File: config.mk
export PLATFORM = asap7
export DESIGN_NAME = tag_frame_ctrl_flat
export DESIGN_NICKNAME = d
export VERILOG_FILES = /design/src/rtl/tag_frame_ctrl_if.sv /design/src/rtl/tag_frame_ctrl.sv /design/src/flat_wrapper.sv
export SDC_FILE = /design/constraint.sdc
export NUM_CORES = 1
export LEC_CHECK = 0
export ABC_AREA = 0
export BUFFER_PORTS_ARGS = -buffer_cell BUFx2_ASAP7_75t_R
export CORE_AREA = 1 1 15.1 18.8
export CORNER = TC
export DETAILED_ROUTE_END_ITERATION = 10
export DIE_AREA = 0 0 16.1 19.8
export SLEW_MARGIN = 10
export SYNTH_ARGS = -nofsm -noshare
export SYNTH_HDL_FRONTEND = slang
export SYNTH_SLANG_ARGS = --single-unit
File: constraint.sdc
# times in ps, capacitances in fF
create_clock -name clk -period 380 [get_ports clk]
set_input_delay 57 -clock clk [delete_from_list [all_inputs] [get_ports clk]]
set_output_delay 57 -clock clk [all_outputs]
set_load 2 [all_outputs]
File: src/rtl/tag_frame_ctrl_if.sv
// Frame hand-off bus between tag_frame_ctrl and the host logic.
//   frame       : captured payload, first-received bit in the MSB
//   frame_valid : frame is held and stable
//   frame_ack   : single-cycle strobe from the consumer
// master = frame producer (tag_frame_ctrl), slave = host consumer.
interface tag_frame_ctrl_if #(
  parameter int unsigned FRAME_BITS = 44
);
  logic [FRAME_BITS-1:0] frame;
  logic                  frame_valid;
  logic                  frame_ack;

  modport master (output frame, output frame_valid, input frame_ack);
  modport slave  (input frame, input frame_valid, output frame_ack);
endinterface

File: src/rtl/tag_frame_ctrl.sv
// Frame-level controller behind the FSK frequency decoder of the 125 kHz reader.
// Recovers a bit clock from the carrier pulses, slices the demodulated data,
// hunts for the tag preamble, captures a fixed-length frame and hands it to
// the host over a valid/ack handshake. Also drives the decoder clear.
// Ports:
//   clk, rst          : clock, asynchronous active-high reset
//   enable_i          : level, 1 = run
//   sq_wv_i           : raw carrier square wave (async)
//   data_in_i         : demodulated bit from the decoder (async)
//   dec_clear_o       : decoder manual clear
//   busy_o            : high while capturing a frame
//   carrier_ok_o      : carrier pulse seen within the last LOSS_CYCLES
//   carrier_lost_o    : one-cycle pulse on carrier loss
//   fbus              : frame / frame_valid / frame_ack hand-off
module tag_frame_ctrl #(
  parameter int unsigned        BIT_TICKS   = 50,
  parameter int unsigned        PRE_LEN     = 8,
  parameter logic [PRE_LEN-1:0] PREAMBLE    = PRE_LEN'(8'h1D),
  parameter int unsigned        FRAME_BITS  = 44,
  parameter int unsigned        LOSS_CYCLES = 4096
) (
  input  logic             clk,
  input  logic             rst,
  input  logic             enable_i,
  input  logic             sq_wv_i,
  input  logic             data_in_i,
  output logic             dec_clear_o,
  output logic             busy_o,
  output logic             carrier_ok_o,
  output logic             carrier_lost_o,
  tag_frame_ctrl_if.master fbus
);

  localparam int unsigned TC_W = $clog2(BIT_TICKS);
  localparam int unsigned BC_W = $clog2(FRAME_BITS + 1);
  localparam int unsigned LC_W = $clog2(LOSS_CYCLES + 1);

  localparam logic [TC_W-1:0] TC_MAX  = TC_W'(BIT_TICKS - 1);
  localparam logic [TC_W-1:0] TC_HALF = TC_W'(BIT_TICKS / 2);
  localparam logic [BC_W-1:0] BC_LAST = BC_W'(FRAME_BITS - 1);
  localparam logic [LC_W-1:0] LC_SAT  = LC_W'(LOSS_CYCLES);
  localparam logic [LC_W-1:0] LC_EDGE = LC_W'(LOSS_CYCLES - 1);

  typedef enum logic [1:0] {
    ST_IDLE    = 2'd0,
    ST_HUNT    = 2'd1,
    ST_CAPTURE = 2'd2,
    ST_HOLD    = 2'd3
  } state_t;

  state_t state_q, state_d;

  // Synchronisers plus one edge register each; tick/dedge are registered compares.
  logic [1:0] sq_sync_q, dat_sync_q;
  logic       sq_prev_q, dat_prev_q;
  logic       tick_q, dedge_q;

  logic [TC_W-1:0] tick_cnt_q;
  logic [LC_W-1:0] loss_cnt_q;
  logic            carrier_ok_q, carrier_lost_q;

  logic [PRE_LEN-1:0]    pat_q, pat_d;
  logic [FRAME_BITS-1:0] frame_q, frame_d;
  logic [BC_W-1:0]       bit_cnt_q, bit_cnt_d;
  logic                  frame_valid_q, frame_valid_d;
  logic                  dec_clear_q, dec_clear_d;
  logic                  busy_q, busy_d;

  logic                  sample_c, loss_evt_c, last_bit_c, pre_match_c;
  logic [PRE_LEN-1:0]    pat_shift_c;
  logic [FRAME_BITS-1:0] frame_shift_c;

  // dat_prev_q is the synchronised data aligned with dedge_q.
  assign sample_c      = tick_q && (tick_cnt_q == TC_HALF);
  assign loss_evt_c    = !tick_q && (loss_cnt_q == LC_EDGE);
  assign last_bit_c    = (bit_cnt_q == BC_LAST);
  assign pat_shift_c   = PRE_LEN'({pat_q, dat_prev_q});
  assign frame_shift_c = FRAME_BITS'({frame_q, dat_prev_q});
  assign pre_match_c   = (pat_shift_c == PREAMBLE);

  // Input synchronisers and edge detection.
  always_ff @(posedge clk or posedge rst) begin
    if (rst) begin
      sq_sync_q  <= '0;
      dat_sync_q <= '0;
      sq_prev_q  <= 1'b0;
      dat_prev_q <= 1'b0;
      tick_q     <= 1'b0;
      dedge_q    <= 1'b0;
    end else begin
      sq_sync_q  <= {sq_sync_q[0], sq_wv_i};
      dat_sync_q <= {dat_sync_q[0], data_in_i};
      sq_prev_q  <= sq_sync_q[1];
      dat_prev_q <= dat_sync_q[1];
      tick_q     <= sq_sync_q[1] & ~sq_prev_q;
      dedge_q    <= dat_sync_q[1] ^ dat_prev_q;
    end
  end

  // Bit timer: a data edge re-centres the cell and beats a same-cycle tick.
  always_ff @(posedge clk or posedge rst) begin
    if (rst) begin
      tick_cnt_q <= '0;
    end else if (dedge_q) begin
      tick_cnt_q <= '0;
    end else if (tick_q) begin
      tick_cnt_q <= (tick_cnt_q == TC_MAX) ? '0 : tick_cnt_q + TC_W'(1);
    end
  end

  // Carrier loss timer; saturation stops repeated loss pulses until a tick.
  always_ff @(posedge clk or posedge rst) begin
    if (rst) begin
      loss_cnt_q     <= '0;
      carrier_ok_q   <= 1'b0;
      carrier_lost_q <= 1'b0;
    end else begin
      carrier_lost_q <= loss_evt_c;
      if (tick_q) begin
        loss_cnt_q   <= '0;
        carrier_ok_q <= 1'b1;
      end else begin
        if (loss_cnt_q != LC_SAT) loss_cnt_q <= loss_cnt_q + LC_W'(1);
        if (loss_evt_c) carrier_ok_q <= 1'b0;
      end
    end
  end

  // FSM state register.
  always_ff @(posedge clk or posedge rst) begin
    if (rst) state_q <= ST_IDLE;
    else     state_q <= state_d;
  end

  // Next-state logic: enable drop > carrier loss > sample/ack.
  always_comb begin
    state_d = state_q;
    if (!enable_i) begin
      state_d = ST_IDLE;
    end else begin
      unique case (state_q)
        ST_IDLE:    state_d = ST_HUNT;
        ST_HUNT:    if (!loss_evt_c && sample_c && pre_match_c) state_d = ST_CAPTURE;
        ST_CAPTURE: begin
          if (loss_evt_c)                  state_d = ST_HUNT;
          else if (sample_c && last_bit_c) state_d = ST_HOLD;
        end
        ST_HOLD:    if (fbus.frame_ack) state_d = ST_HUNT;
        default:    state_d = ST_IDLE;
      endcase
    end
  end

  // Output / datapath next values.
  always_comb begin
    pat_d         = pat_q;
    frame_d       = frame_q;
    bit_cnt_d     = bit_cnt_q;
    frame_valid_d = frame_valid_q;
    dec_clear_d   = 1'b0;
    busy_d        = (state_d == ST_CAPTURE);
    if (!enable_i) begin
      pat_d         = '0;
      bit_cnt_d     = '0;
      frame_valid_d = 1'b0;
      dec_clear_d   = 1'b1;
    end else begin
      unique case (state_q)
        ST_IDLE: begin
          pat_d         = '0;
          frame_valid_d = 1'b0;
          dec_clear_d   = 1'b1;  // held for the first HUNT cycle as well
        end
        ST_HUNT: begin
          if (loss_evt_c) begin
            pat_d       = '0;
            dec_clear_d = 1'b1;
          end else if (sample_c) begin
            pat_d = pat_shift_c;
            if (pre_match_c) begin
              bit_cnt_d = '0;
              frame_d   = '0;
            end
          end
        end
        ST_CAPTURE: begin
          if (loss_evt_c) begin
            pat_d       = '0;
            frame_d     = '0;
            bit_cnt_d   = '0;
            dec_clear_d = 1'b1;
          end else if (sample_c) begin
            frame_d   = frame_shift_c;
            bit_cnt_d = bit_cnt_q + BC_W'(1);
            if (last_bit_c) frame_valid_d = 1'b1;
          end
        end
        ST_HOLD: begin
          if (fbus.frame_ack) begin
            frame_valid_d = 1'b0;
            pat_d         = '0;
          end
        end
        default: ;
      endcase
    end
  end

  // Datapath and registered outputs.
  always_ff @(posedge clk or posedge rst) begin
    if (rst) begin
      pat_q         <= '0;
      frame_q       <= '0;
      bit_cnt_q     <= '0;
      frame_valid_q <= 1'b0;
      dec_clear_q   <= 1'b1;
      busy_q        <= 1'b0;
    end else begin
      pat_q         <= pat_d;
      frame_q       <= frame_d;
      bit_cnt_q     <= bit_cnt_d;
      frame_valid_q <= frame_valid_d;
      dec_clear_q   <= dec_clear_d;
      busy_q        <= busy_d;
    end
  end

  assign dec_clear_o      = dec_clear_q;
  assign busy_o           = busy_q;
  assign carrier_ok_o     = carrier_ok_q;
  assign carrier_lost_o   = carrier_lost_q;
  assign fbus.frame       = frame_q;
  assign fbus.frame_valid = frame_valid_q;

endmodule
File: src/flat_wrapper.sv
// flat-port wrapper written by rule: the top's interface ports become plain ports
module tag_frame_ctrl_flat 
#(
  parameter int unsigned        BIT_TICKS   = 50,
  parameter int unsigned        PRE_LEN     = 8,
  parameter logic [PRE_LEN-1:0] PREAMBLE    = PRE_LEN'(8'h1D),
  parameter int unsigned        FRAME_BITS  = 44,
  parameter int unsigned        LOSS_CYCLES = 4096
)
  (clk, rst, enable_i, sq_wv_i, data_in_i, dec_clear_o, busy_o, carrier_ok_o, carrier_lost_o, fbus_frame, fbus_frame_valid, fbus_frame_ack);
  tag_frame_ctrl_if #(.FRAME_BITS(FRAME_BITS)) fbus_i ();
  input  logic clk;
  input  logic rst;
  input  logic enable_i;
  input  logic sq_wv_i;
  input  logic data_in_i;
  output logic dec_clear_o;
  output logic busy_o;
  output logic carrier_ok_o;
  output logic carrier_lost_o;
  output wire logic [$bits(fbus_i.frame)-1:0] fbus_frame;
  output wire logic [$bits(fbus_i.frame_valid)-1:0] fbus_frame_valid;
  input wire logic [$bits(fbus_i.frame_ack)-1:0] fbus_frame_ack;
  assign fbus_frame = fbus_i.frame;
  assign fbus_frame_valid = fbus_i.frame_valid;
  assign fbus_i.frame_ack = fbus_frame_ack;
  tag_frame_ctrl #(.BIT_TICKS(BIT_TICKS), .PRE_LEN(PRE_LEN), .PREAMBLE(PREAMBLE), .FRAME_BITS(FRAME_BITS), .LOSS_CYCLES(LOSS_CYCLES)) u_core (.clk(clk), .rst(rst), .enable_i(enable_i), .sq_wv_i(sq_wv_i), .data_in_i(data_in_i), .dec_clear_o(dec_clear_o), .busy_o(busy_o), .carrier_ok_o(carrier_ok_o), .carrier_lost_o(carrier_lost_o), .fbus(fbus_i));
endmodule
# ---- Yosys cells after proc, flatten, opt, wreduce, memory -nomap -nowiden
# Cells that the tools add are included.
# W data, S select, Z words.
dict set report totals {
  ff_bits 91
  romBits 0
  ram_bits 0
  out_inout_bits 49
  word_cells 107
  inputBits 6
  n_memories 0
  latch_bits 0
}
dict set report classes {
  n_div 0
  order_cmp 0
  n_shift 0
  multipliers 0
  n_mux 41
  n_bitwise 3
  n_reduce_logical 17
  eq_ne 26
  n_addsub 3
}
# op n
set op_table {}
lappend op_table {{$mux W44} 5}
lappend op_table {{$pmux W44 S2} 1}
lappend op_table {{$mux W6} 9}
lappend op_table {{$mux W7} 5}
lappend op_table {{$pmux W7 S4} 1}
lappend op_table {{$mux W13} 2}
lappend op_table {{$ne A3 B2 Y1 const B} 5}
lappend op_table {{$add A13 B1 Y13 const B} 1}
lappend op_table {{$eq A13 B12 Y1 const B} 1}
lappend op_table {{$ne A13 B13 Y1 const B} 1}
lappend op_table {{$add A6 B1 Y6 const B} 2}
lappend op_table {{$eq A6 B6 Y1 const B} 2}
lappend op_table {{$pmux W6 S2} 1}
lappend op_table {{$mux W2} 5}
lappend op_table {{$reduce_and A5 Y1} 2}
lappend op_table {{$mux W1} 9}
lappend op_table {{$ne A3 B3 Y1 const B} 3}
lappend op_table {{$eq A8 B5 Y1 const B} 1}
lappend op_table {{$ne A4 B2 Y1 const B} 2}
lappend op_table {{$pmux W2 S4} 1}
lappend op_table {{$reduce_bool A2 Y1} 4}
lappend op_table {{$eq A2 B2 Y1 const B} 3}
lappend op_table {{$eq A6 B5 Y1 const B} 1}
lappend op_table {{$ne A3 B1 Y1 const B} 2}
lappend op_table {{15 further kinds} 21}

# ---- Longest topological paths before layout
# Gate-level depths: netlist of run 1.
dict set report logic_depth {
  depth_word 9
  depth_mapped 8
  ltp_nobuf 6
}

# ---- Least setup slack after synthesis of run 1
# Ideal clock, no wire load.
dict set report synth_timing {
  path_type {register to register}
  from {register u_core.loss_cnt_q[1]}
  to {register u_core.pat_q[1]}
  path_stages_with_launch 8
  required_time_ps 351.4
  path_buffers 1
  period_less_slack_ps 305.1
  setup_ps 28.6
  setup_slack_ps 74.9
  arrival_time_ps 276.5
  cell_sequence {DFFASRHQNx1 -> OR4x2 -> NOR2x2 -> AND2x4 -> OR4x2 -> OA211x2 -> BUFx6f -> OAI21x1}
}
dict set report synth_via {
  elab_chain_len 5
  elab_cells_between_ends 8
  classes_between {eq/ne: 3; mux: 3; reduce/logical: 2}
}
# item line_no
set synth_rtl {}
lappend synth_rtl {{start: declaration} tag_frame_ctrl.sv:59} ;# logic [LC_W-1:0] loss_cnt_q;
lappend synth_rtl {{start signal: assignment} tag_frame_ctrl.sv:123} ;# if (loss_cnt_q != LC_SAT) loss_cnt_q <= loss_cnt_q + LC_W'(1);
lappend synth_rtl {{$eq A13 B12 Y1 (*)} tag_frame_ctrl.sv:75} ;# assign loss_evt_c = !tick_q && (loss_cnt_q == LC_EDGE);
lappend synth_rtl {{$logic_and A1 B1 Y1 (*)} tag_frame_ctrl.sv:75}
lappend synth_rtl {{via u_core.loss_evt_c} tag_frame_ctrl.sv:69} ;# logic sample_c, loss_evt_c, last_bit_c, pre_match_c;
lappend synth_rtl {{$mux W7} tag_frame_ctrl.sv:175} ;# if (loss_evt_c) begin
lappend synth_rtl {{$pmux W7 S4} tag_frame_ctrl.sv:168} ;# unique case (state_q)
lappend synth_rtl {{$mux W7} tag_frame_ctrl.sv:162} ;# if (!enable_i) begin
lappend synth_rtl {{end signal: assignment} tag_frame_ctrl.sv:219} ;# pat_q <= pat_d;
lappend synth_rtl {{end: declaration} tag_frame_ctrl.sv:62} ;# logic [PRE_LEN-1:0] pat_q, pat_d;
# The timed path passes the listed nets; every way through them passes the cells marked *.
# A chain may end at the register's enable or synchronous reset.

# ---- Worst setup path in the final report of run 1
dict set report layout_timing {
  from {register u_core.loss_cnt_q[1]}
  to {register u_core.frame_q[29], in the netlist u_core.fbus.frame[29]}
}
dict set report layout_via {
  elab_chain_len 4
  elab_cells_between_ends 7
  classes_between {eq/ne: 3; mux: 2; reduce/logical: 2}
}
# item line_no
set layout_rtl {}
lappend layout_rtl {{$eq A13 B12 Y1 (*)} tag_frame_ctrl.sv:75}
lappend layout_rtl {{$logic_and A1 B1 Y1 (*)} tag_frame_ctrl.sv:75}
lappend layout_rtl {{via u_core.loss_evt_c} tag_frame_ctrl.sv:69}
lappend layout_rtl {{$ne A3 B1 Y1 (no line) (tied with other cells)} n/a}
lappend layout_rtl {{$reduce_and A6 Y1 (no line) or $pmux W44 S2 (tied branches)} n/a}
lappend layout_rtl {{end signal: assignment} tag_frame_ctrl.sv:220} ;# frame_q <= frame_d;
lappend layout_rtl {{end: declaration} tag_frame_ctrl.sv:63} ;# logic [FRAME_BITS-1:0] frame_q, frame_d;
# Marks and branches as above.

==> parameters.txt, run 1 <==
Parameter                              Value

Synthesis
  Ys flop type    DFFASRHQNx1_ASAP7_75t_R
  Proportion of register bits with asynchronous set or reset after synthesis    100%
  Dominant cells by area after synthesis    DFFASRHQNx1_ASAP7_75t_R, OAI22x1_ASAP7_75t_R, INVx1_ASAP7_75t_R
  Total standard cell area after synthesis    61.2 µm²
  Flop and latch count out of synthesis    91
  Simple-Gate Fraction of Synth Area    14.8%
  Distinct cell type count of the synthesized netlist    35
  Cell count after synthesis    366
  Area fraction in compound gates after synthesis    18.0%
  Area share of the leading cell type in the synthesized netlist    56.4%
  Library cell occupying the most area in the post-synthesis netlist    DFFASRHQNx1_ASAP7_75t_R
  Sequential area share after synthesis    56.4%
  Adder-cell share of the synthesized area    0.238%
  Synthesized area per cell    0.167 µm²
  Xor/xnor cell area share of the yosys netlist    1.83%
  Warning count from the yosys run    1
  Largest family of logic cells by synthesized area    compound AO/OA/AOI/OAI gates

Placement
  Placement-stage cell area    71.4 µm²
  IO buf count    54
  Detailed Place HPWL    763 µm
  Global placer's final weighted congestion    0.570
  DP Worst Slack    54.0 ps

GRT
  Overflow left after global routing    0
  Pin count of the biggest net entering global routing    52
  First-pass GRT wire length    1750 µm
  Overall Global Routing Usage    4.15%
  Via count of the first global-routing pass    3,617

Final layout
  Inserted Diodes    0
  Cell area after layout    73.7 µm²
  Ratio of cells with drive above 1 in the final layout    23.8%
  Area Growth Syn to Fin    20.3%
  Final net count    522
  Highest-count cells in the layout ignoring fill and taps    DFFASRHQNx1_ASAP7_75t_R, TIEHIx1_ASAP7_75t_R, INVx1_ASAP7_75t_R

Power
  Power per cell area    5740 nW/µm²
  Relative contribution of combinational cells to total power    9.5%
  Leak    0.0551 µW
  Power Internal    288 µW
  Clock share of power    37.1%
  Switching pwr    135 µW
  Worst VDD drop    1460 µV
  Sw Ratio    31.9%
  Power share of the sequential group    53.4%

Timing
  Number of hold violations in the final report    0
  Final setup fails    0
  Worst-case clock skew    4.72 ps
  Count of final max-slew check failures    0
  RSZ-0062 raised after global routing    false
  Worst Slack Setup Final    49.3 ps
  Headroom to the max-slew limit    46.6%
  Worst Max-Slew Pin Slew    171 ps
  Fmax achieved    3020 MHz
  Setup total negative slack    0 ps
  Min Tclk post-route    331 ps
  Final worst path period share    87.0%

Drt
  Starting DRC count in detailed routing    114
  Mean number of vias per cell    5.87
  Average detailed-routed wire length per instance    1.59 µm
  Initial DRT Pass Iterations    3
  Vias    3,823
  DR DRC count    0
  DRT antenna net count    0
  Drt total wl    1040 µm

Worst setup path
  Required @ worst endpoint    439 ps
  Critical setup path kind    reg2reg
  Data arrival at the endpoint of the critical path    390 ps
  R2R setup slack    49 ps
  Reg-to-Reg End    u_core.fbus.frame[29]$_DFFE_PP0P_
  Worst r2r path cells    7
  Worst reg2reg startpoint    u_core.loss_cnt_q[1]$_DFFE_PP0P_
  Worst Path Max Fanout    32
  Crit path launch type    register
  Nature of the critical path endpoint    register

Die
  Horizontal die dimension    16.1 µm
  Height of the die    19.8 µm
  Die Footprint    319 µm²
  Std-Cell Rows    65
  Top Ports    55
  Core ar.    246 µm²
  Initial cell density of the core    24.8%

Run status
  Run status    completed

Clock tree
  Root buffer selected by CTS    BUFx4_ASAP7_75t_R
  CTS sink cnt    91
  CTS HTree Levels    3
  TritonCTS Buffers    9
  CTS-repair resized insts    0
  Worst skew pair latency    66 ps
  CTS tree    built
  Longest Clk Path Bufs    2
  Clock-pin slew reported for the worst setup and hold paths after clock tree synthesis    29 ps

Worst hold path
  Worst min-delay path category    in2async

Flow run
  Max-capacitance violation count    0
logic make-up after synthesis:
kind of cell	after synthesis
xor gates and xnor gates	7
DFF	91
other	1
and+or+nand+nor	94
AOI/OAI and AO/OA	85
adders and majority gates	1
buffers and inverters	87
worst max path at each step:
stage,startpoint,endpoint,cells past startpoint
finish,u_core.loss_cnt_q[1]$_DFFE_PP0P_,u_core.fbus.frame[29]$_DFFE_PP0P_,7
global route,u_core.loss_cnt_q[1]$_DFFE_PP0P_,u_core.fbus.frame[25]$_DFFE_PP0P_,7
CTS,u_core.loss_cnt_q[1]$_DFFE_PP0P_,u_core.bit_cnt_q[0]$_DFFE_PP0P_,6
detailed placement,u_core.loss_cnt_q[1]$_DFFE_PP0P_,u_core.bit_cnt_q[0]$_DFFE_PP0P_,6
global placement,u_core.loss_cnt_q[1]$_DFFE_PP0P_,u_core.bit_cnt_q[0]$_DFFE_PP0P_,6
floorplan,u_core.loss_cnt_q[1]$_DFFE_PP0P_,u_core.pat_q[1]$_DFFE_PP0P_,7
synth_stat cells, drive strengths merged (2+ instances only):
cell type	instances
AND3	14
OAI21	13
AND4	9
OR3	9
BUF	14
INV	73
XOR2	5
OA21	2
OR4	13
AO32	3
OA211	4
AND2	15
DFFASRHQN	91
AO21	11
AOI21	6
OR2	6
AND5	2
NAND2	15
NOR2	10
OAI22	44
XNOR2	2
through the flow:
step                      utilization, %  std cells  total power (µW)  hold WS (ps)
after global placement              29.0        631               271          47.2
after CTS                           29.8        649               427          1.77
after detailed placement            29.0        631               272          47.5
after floorplan                        -        456               267          46.6
final                               29.9        651               423          12.6
after global routing                29.9        651               439          14.0
critical path, stage by stage (launching register included):
cell and delay [ps]:
DFFASRHQNx1_ASAP7_75t_R 81, OR4x2_ASAP7_75t_R 66, NOR2x2_ASAP7_75t_R 22, AND2x4_ASAP7_75t_R 26, OA211x2_ASAP7_75t_R 27, OA21x2_ASAP7_75t_R 24, BUFx6f_ASAP7_75t_R 38, OAI22x1_ASAP7_75t_R 24
per-layer routing:
metal / routed length, µm / global-route usage (%)
M2: 408 / 9.16
M3: 526 / 8.29
M4: 78 / 1.64
M5: 23 / 1.22
M6: 0 / 0
M7: 0 / 0
area by class of cell:
class / count / area, µm²
fillers: 1097 / 173
flip-flops and latches: 91 / 34.5
multi-input cells: 187 / 21.3
repair buffers: 63 / 4.84
tie cells: 91 / 3.98
well taps: 130 / 3.79
inverters: 73 / 3.22
clock buffers: 10 / 0.991
clock inverters: 6 / 0.991
sequential cells by signal (all words and copies together) (netlist names), 2 cells and up:
name,cells
u_core.tick_cnt_q,6
u_core.dat_sync_q,2
u_core.bit_cnt_q,6
u_core.pat_q,7
u_core.loss_cnt_q,13
u_core.fbus.frame,44
u_core.sq_sync_q,2
u_core.state_q,2
repair_timing:
action / CTS / global route
endpoints found under the hold margin: 2 / 2
hold buffers: 2 / 2
setup buffers: 0 / 0
power groups by stage:
stage / clock network, µW / logic [µW] / registers [µW]
3_3_place_gp: 0 / 38.6 / 232
5_1_grt: 170 / 42.7 / 227
4_1_cts: 161 / 39.4 / 226
3_5_place_dp: 0 / 38.9 / 233
2_1_floorplan: 0 / 35.3 / 232
6_report: 157 / 40.0 / 226
(Power assumes the default switching activity.)
==> run 2: changes to the inputs <==
--- a/config.mk
+++ b/config.mk
@@ -11,6 +11,7 @@
 export CORNER = TC
 export DETAILED_ROUTE_END_ITERATION = 10
 export DIE_AREA = 0 0 16.1 19.8
+export HOLD_SLACK_MARGIN = 12.0
 export SLEW_MARGIN = 10
 export SYNTH_ARGS = -nofsm -noshare
 export SYNTH_HDL_FRONTEND = slang
==> constraint.sdc (replaced) <==
# times in ps, capacitances in fF
create_clock -name clk -period 380 [get_ports clk]
set_input_delay 57 -clock clk [delete_from_list [all_inputs] [get_ports clk]]
set_output_delay 57 -clock clk [all_outputs]
set_load 10 [all_outputs]
==> run 2 against run 1 <==
Effect of this change:
- critical path depth decreased by 1
- fmax decreased by 0.13%
- first-iteration DRC count decreased by 5.3%
- clock-buffer cell count unchanged
- via count decreased by 0.16%
- sequential share of layout area unchanged
- final cell count unchanged
- combinational power increased by 1%
- non-clock buffer count unchanged
- cell area unchanged
- register-to-register slack about the same
- critical path type unchanged
- largest power group unchanged
==> parameters.txt, run 2 (synthesis results as in run 1) <==
Parameter                              Value

Run status
  Run status    completed

GRT
  Pin count of the biggest net entering global routing    52 (unchanged)
  Overflow left after global routing    0 (unchanged)
  Via count of the first global-routing pass    3,620 (+0.083%)
  Overall Global Routing Usage    4.15% (unchanged)
  First-pass GRT wire length    1750 µm (unchanged)

Timing
  RSZ-0062 raised after global routing    false
  Number of hold violations in the final report    0 (unchanged)
  Min Tclk post-route    331 ps (+0.428 ps)
  Fmax achieved    3020 MHz (-0.13%)
  Worst-case clock skew    4.74 ps (+0.0263 ps)
  Headroom to the max-slew limit    46.6% (about the same)
  Worst Max-Slew Pin Slew    171 ps (-0.146 ps)
  Final worst path period share    87.1% (+0.11 points)
  Setup total negative slack    0 ps (unchanged)
  Final setup fails    0 (unchanged)
  Count of final max-slew check failures    0 (unchanged)

Clock tree
  Post-CTS setup buffer count    0 (unchanged)
  Clock-pin slew reported for the worst setup and hold paths after clock tree synthesis    28 ps (about the same)
  CTS-repair resized insts    0 (unchanged)
  Longest Clk Path Bufs    2 (unchanged)
  Root buffer selected by CTS    BUFx4_ASAP7_75t_R
  CTS HTree Levels    3 (unchanged)
  CTS tree    built
  TritonCTS Buffers    9 (unchanged)
  Worst skew pair latency    66 ps (about the same)
  Hold bufs inserted after CTS    4 (+2)
  CTS sink cnt    91 (unchanged)

Worst setup path
  Nature of the critical path endpoint    register
  Data arrival at the endpoint of the critical path    380 ps (-10 ps)
  Critical setup path kind    reg2reg
  Required @ worst endpoint    429 ps (-11 ps)
  Worst Path Max Fanout    7 (-78%)
  Crit path launch type    register

Final layout
  Cell Count, Final, Fillers Out    651 (unchanged)
  Inserted Diodes    0 (unchanged)
  Highest-count cells in the layout ignoring fill and taps    DFFASRHQNx1_ASAP7_75t_R, TIEHIx1_ASAP7_75t_R, INVx1_ASAP7_75t_R
  Area Growth Syn to Fin    20.3% (unchanged)
  Final net count    522 (unchanged)
  Final Core Density    29.9% (unchanged)
  Ratio of cells with drive above 1 in the final layout    23.8% (unchanged)
  Number of flip-flops in the largest register    44 (unchanged)
  Fill cell instance count of the final layout    1,104 (+0.64%)

Power
  Relative contribution of combinational cells to total power    9.6% (about the same)
  Power share of the sequential group    53.4% (about the same)
  Leak    0.0551 µW (unchanged)
  Power Internal    288 µW (about the same)
  Clock share of power    37.0% (about the same)
  Switching pwr    135 µW (+0.25%)
  Worst VDD drop    1460 µV (-0.31%)
  Power per cell area    5750 nW/µm² (about the same)
  Sw Ratio    31.9% (+0.054 points)

Drt
  Starting DRC count in detailed routing    108 (-5.3%)
  DR DRC count    0 (unchanged)
  Vias    3,817 (-0.16%)
  Average detailed-routed wire length per instance    1.59 µm (about the same)
  Drt total wl    1040 µm (about the same)
  Initial DRT Pass Iterations    3 (unchanged)
  Mean number of vias per cell    5.86 (-0.16%)
  DRT antenna net count    0 (unchanged)

Die
  Std-Cell Rows    65 (unchanged)
  Horizontal die dimension    16.1 µm (unchanged)
  Core ar.    246 µm² (unchanged)
  Die Footprint    319 µm² (unchanged)
  Height of the die    19.8 µm (unchanged)
  Initial cell density of the core    24.8% (unchanged)
  Top Ports    55 (unchanged)

Placement
  Global placer's final weighted congestion    0.570 (unchanged)
  IO buf count    54 (unchanged)
  Placed Instances    631 (unchanged)
  Detailed Place HPWL    763 µm (unchanged)

Worst hold path
  Worst min-delay path category    in2async

Flow run
  Max-capacitance violation count    0 (unchanged)
-- run 2: cell type report --
class                           instances  area (µm²)  share of cell area [%]
Sequential cell                        91        34.5                    46.8
Clock buffer                           10       0.991                    1.35
Clock inverter                          6       0.991                    1.35
Timing Repair Buffer                   63        4.84                    6.57
Tie cell                               91        3.98                    5.40
Multi-Input combinational cell        187        21.3                    29.0
Inverter                               73        3.22                    4.37
Tap cell                              130        3.79                    5.15
-- run 2: power groups by stage --
stage / sequential, µW / clock [µW] / combinational [µW]
2_1_floorplan: 232 / 0 / 35.8
3_3_place_gp: 232 / 0 / 39.1
3_5_place_dp: 233 / 0 / 39.5
4_1_cts: 226 / 161 / 40.3
5_1_grt: 227 / 170 / 43.2
6_report: 226 / 157 / 40.5
-- run 2: worst paths after layout --
kind / slack, ps / start / cells past startpoint / end
max: 49 / u_core.loss_cnt_q[1]$_DFFE_PP0P_ / 6 / u_core.bit_cnt_q[4]$_DFFE_PP0P_
min: 12 / rst / 2 / u_core.fbus.frame[2]$_DFFE_PP0P_
max reg2reg: 49 / u_core.loss_cnt_q[1]$_DFFE_PP0P_ / 6 / u_core.bit_cnt_q[4]$_DFFE_PP0P_
min reg2reg: 46 / u_core.dat_sync_q[0]$_DFF_PP0_ / 1 / u_core.dat_sync_q[1]$_DFF_PP0_
max in group asynchronous: 252 / rst / 3 / u_core.sq_prev_q$_DFF_PP0_
min in group clk: 21 / sq_wv_i / 3 / u_core.sq_sync_q[0]$_DFF_PP0_
-- run 2: metal layers --
metal	vias up	part of all wire [%]	global-route usage, %	wire [µm]
M7	-	0	0	0
M6	0	0	0	0
M5	0	2.2	1.22	23
M4	25	7.3	1.64	76
M3	168	51	8.29	525
M2	2183	40	9.16	410
M1	1441	-	-	-
-- run 2: through the flow --
stage	power (µW)	setup slack (ps)	instance area (µm²)	hold slack, ps
final	423	48.8	73.7	12.5
after global routing	439	41.3	73.7	14.0
after CTS	427	50.9	73.7	15.5
after detailed placement	273	54.0	71.4	47.5
after global placement	272	60.8	71.4	47.2
after floorplan	267	74.9	65.2	46.6
-- run 2: worst max-delay path: stages (launching register included) --
cell                     delay (ps)
DFFASRHQNx1_ASAP7_75t_R          81
OR4x2_ASAP7_75t_R                66
NOR2x2_ASAP7_75t_R               22
AO221x2_ASAP7_75t_R              33
AO32x1_ASAP7_75t_R               54
AND2x2_ASAP7_75t_R               36
AO21x1_ASAP7_75t_R               19
==> run 3: changes to the inputs <==
--- a/config.mk
+++ b/config.mk
@@ -7,11 +7,13 @@
 export LEC_CHECK = 0
 export ABC_AREA = 0
 export BUFFER_PORTS_ARGS = -buffer_cell BUFx2_ASAP7_75t_R
-export CORE_AREA = 1 1 15.1 18.8
+export CORE_AREA = 1 1 18.6 15.3
 export CORNER = TC
+export CTS_BUF_LIST = BUFx8_ASAP7_75t_R
 export DETAILED_ROUTE_END_ITERATION = 10
-export DIE_AREA = 0 0 16.1 19.8
+export DIE_AREA = 0 0 19.6 16.3
 export HOLD_SLACK_MARGIN = 12.0
+export SETUP_SLACK_MARGIN = 30.0
 export SLEW_MARGIN = 10
 export SYNTH_ARGS = -nofsm -noshare
 export SYNTH_HDL_FRONTEND = slang
==> run 3 against run 2 <==
Effect of this change:
- via count grew 2.2%
- combinational power is essentially flat
- core utilization grew 0.19 points
- global-route usage is essentially flat
- largest power group unchanged
==> parameters.txt, run 3 (synthesis results as in run 1) <==
Parameter                              Value

Timing
  Worst Max-Slew Pin Slew    136 ps (-34.5 ps)
  Number of hold violations in the final report    0 (unchanged)
  Headroom to the max-slew limit    57.4% (+11 points)
  Final setup fails    0 (unchanged)
  RSZ-0062 raised after global routing    false
  Setup total negative slack    0 ps (unchanged)
  Fmax achieved    2930 MHz (-3.1%)
  Final worst path period share    89.9% (+2.8 points)
  Worst-case clock skew    4.17 ps (-0.568 ps)
  Min Tclk post-route    342 ps (+10.6 ps)
  Worst Hold Slack    17.8 ps (+5.32 ps)
  Worst Slack Setup Final    38.3 ps (-10.6 ps)
  Count of final max-slew check failures    0 (unchanged)

Final layout
  Inserted Diodes    0 (unchanged)
  Final net count    522 (unchanged)
  Fill cell instance count of the final layout    1,081 (-2.1%)
  Highest-count cells in the layout ignoring fill and taps    DFFASRHQNx1_ASAP7_75t_R, TIEHIx1_ASAP7_75t_R, INVx1_ASAP7_75t_R
  Number of flip-flops in the largest register    44 (unchanged)
  Ratio of cells with drive above 1 in the final layout    23.8% (unchanged)
  Area Growth Syn to Fin    21.1%

Power
  Clock share of power    44.3% (+7.3 points)
  Relative contribution of combinational cells to total power    8.5% (-1.1 points)
  Switching pwr    144 µW (+6.8%)
  Power Internal    335 µW (+16%)
  Power per cell area    6470 nW/µm² (+13%)
  Power share of the sequential group    47.2% (-6.2 points)
  Leak    0.0570 µW (+3.4%)
  Worst VDD drop    2240 µV (+54%)
  Sw Ratio    30.1% (-1.9 points)

Clock tree
  Worst skew pair latency    56 ps (-10 ps)
  Clock-pin slew reported for the worst setup and hold paths after clock tree synthesis    19 ps (-9 ps)
  Longest Clk Path Bufs    2 (unchanged)
  TritonCTS Buffers    9 (unchanged)
  CTS-repair resized insts    0 (unchanged)
  Hold bufs inserted after CTS    2 (-2)
  Root buffer selected by CTS    BUFx8_ASAP7_75t_R
  Post-CTS setup buffer count    0 (unchanged)
  CTS HTree Levels    3 (unchanged)
  CTS tree    built
  CTS sink cnt    91 (unchanged)

Drt
  Starting DRC count in detailed routing    94 (-13%)
  Mean number of vias per cell    6.24 (+6.5%)
  Initial DRT Pass Iterations    4 (+1)
  Drt total wl    1070 µm (+3.4%)
  M3 routed wirelength    478 µm (-9.0%)
  Routed length on M2    469 µm (+14%)
  Average detailed-routed wire length per instance    1.71 µm (+7.7%)
  Vias    3,902 (+2.2%)
  DRT antenna net count    0 (unchanged)
  DR DRC count    0 (unchanged)
  WL M4    100 µm (+32%)

Worst setup path
  Crit path launch type    register
  Worst Path Max Fanout    35 (+28)
  Max incr delay on CP    79 ps (-3 ps)
  Critical setup path kind    reg2reg
  Required @ worst endpoint    427 ps (about the same)
  Nature of the critical path endpoint    register
  Startpoint of the worst setup timing path    u_core.loss_cnt_q[1]$_DFFE_PP0P_
  Worst reg2reg startpoint    u_core.loss_cnt_q[1]$_DFFE_PP0P_
  Data arrival at the endpoint of the critical path    389 ps (+9 ps)
  Critical path, cell by cell    OR4x2 -> NOR2x2 -> AND2x4 -> OA211x2 -> OA21x2 -> BUFx6f -> OAI22x1
  Max stage delay cell, worst path    DFFASRHQNx1_ASAP7_75t_R

GRT
  Overflow left after global routing    0 (unchanged)
  Overall Global Routing Usage    4.19% (+0.034 points)
  Via count of the first global-routing pass    3,588 (-0.88%)
  First-pass GRT wire length    1770 µm (+0.68%)
  Pin count of the biggest net entering global routing    50 (-3.8%)

Die
  Horizontal die dimension    19.6 µm (+22%)
  Initial cell density of the core    24.8% (unchanged)
  Std-Cell Rows    52 (-20%)
  Height of the die    16.3 µm (-18%)
  Top Ports    55 (unchanged)
  Die Footprint    319 µm² (+0.22%)
  Core ar.    246 µm² (unchanged)

Worst hold path
  Worst min-delay path category    in2reg
  Min-Delay Startpoint    sq_wv_i

Placement
  IO buf count    54 (unchanged)
  DP Worst Slack    51.8 ps (-2.27 ps)
  Global placer's final weighted congestion    0.524 (-8.1%)
  Detailed Place HPWL    765 µm (+0.35%)

Run status
  Run status    completed

Flow run
  Max-capacitance violation count    0 (unchanged)
-- run 3: cell count changes in the layout (fill, tap and decap cells not counted), sizes merged --
| cell | change |
|---|---|
| CKINVDC | +1 |
| INV | -1 |
-- run 3: area by class of cell --
| cell class | instances | area, µm² | share of cell area [%] |
|---|---|---|---|
| clock inverter | 6 | 1.31 | 1.77 |
| clock buffer | 10 | 1.75 | 2.36 |
| timing repair buffer | 63 | 4.99 | 6.73 |
| sequential | 91 | 34.5 | 46.5 |
| inverter | 73 | 3.22 | 4.35 |
| tap | 104 | 3.03 | 4.09 |
| multi-input combinational | 187 | 21.3 | 28.8 |
| tie | 91 | 3.98 | 5.37 |
-- run 3: path summary, 6_finish.rpt --
path                            slack [ps]  cells after the start                                end
worst max-delay path                    38                      7  u_core.fbus.frame[32]$_DFFE_PP0P_
worst min-delay path                    18                      2      u_core.sq_sync_q[0]$_DFF_PP0_
worst max register to register          38                      7  u_core.fbus.frame[32]$_DFFE_PP0P_
worst min register to register          46                      1     u_core.dat_sync_q[1]$_DFF_PP0_
max in group asynchronous              230                      3    u_core.carrier_ok_o$_DFFE_PP0P_
min in group asynchronous               25                      2  u_core.fbus.frame[21]$_DFFE_PP0P_
-- run 3: per-layer routing --
layer	share of wire, %	track usage [%]
M5	2.1	1.07
M3	45	7.28
M2	44	10.5
M7	0	0
M6	0	0
M4	9.3	1.84
-- run 3: power by group through the flow --
stage | clock network [µW] | logic, µW | registers [µW]
floorplan | 0 | 35.8 | 232
global placement | 0 | 39.7 | 232
detailed placement | 0 | 40.1 | 233
CTS | 218 | 40.7 | 227
global route | 226 | 43.7 | 227
finish | 213 | 40.8 | 226
-- run 3: worst max-delay path, delay by kind of cell (launching register included) --
kind | cells | cell delay (ps)
AOI/OAI and AO/OA | 3 | 76
DFF | 1 | 79
buffers and inverters | 1 | 37
and+or+nand+nor | 3 | 116
-- run 3: per-stage QoR --
step                power (µW)  instance area, µm²  instances  utilization [%]
CTS                        485                74.1        625             30.1
global route               497                74.1        625             30.1
detailed placement         273                70.9        607             28.8
finish                     480                74.1        625             30.1
global placement           272                70.9        607             28.8
floorplan                  267                65.2        456                -
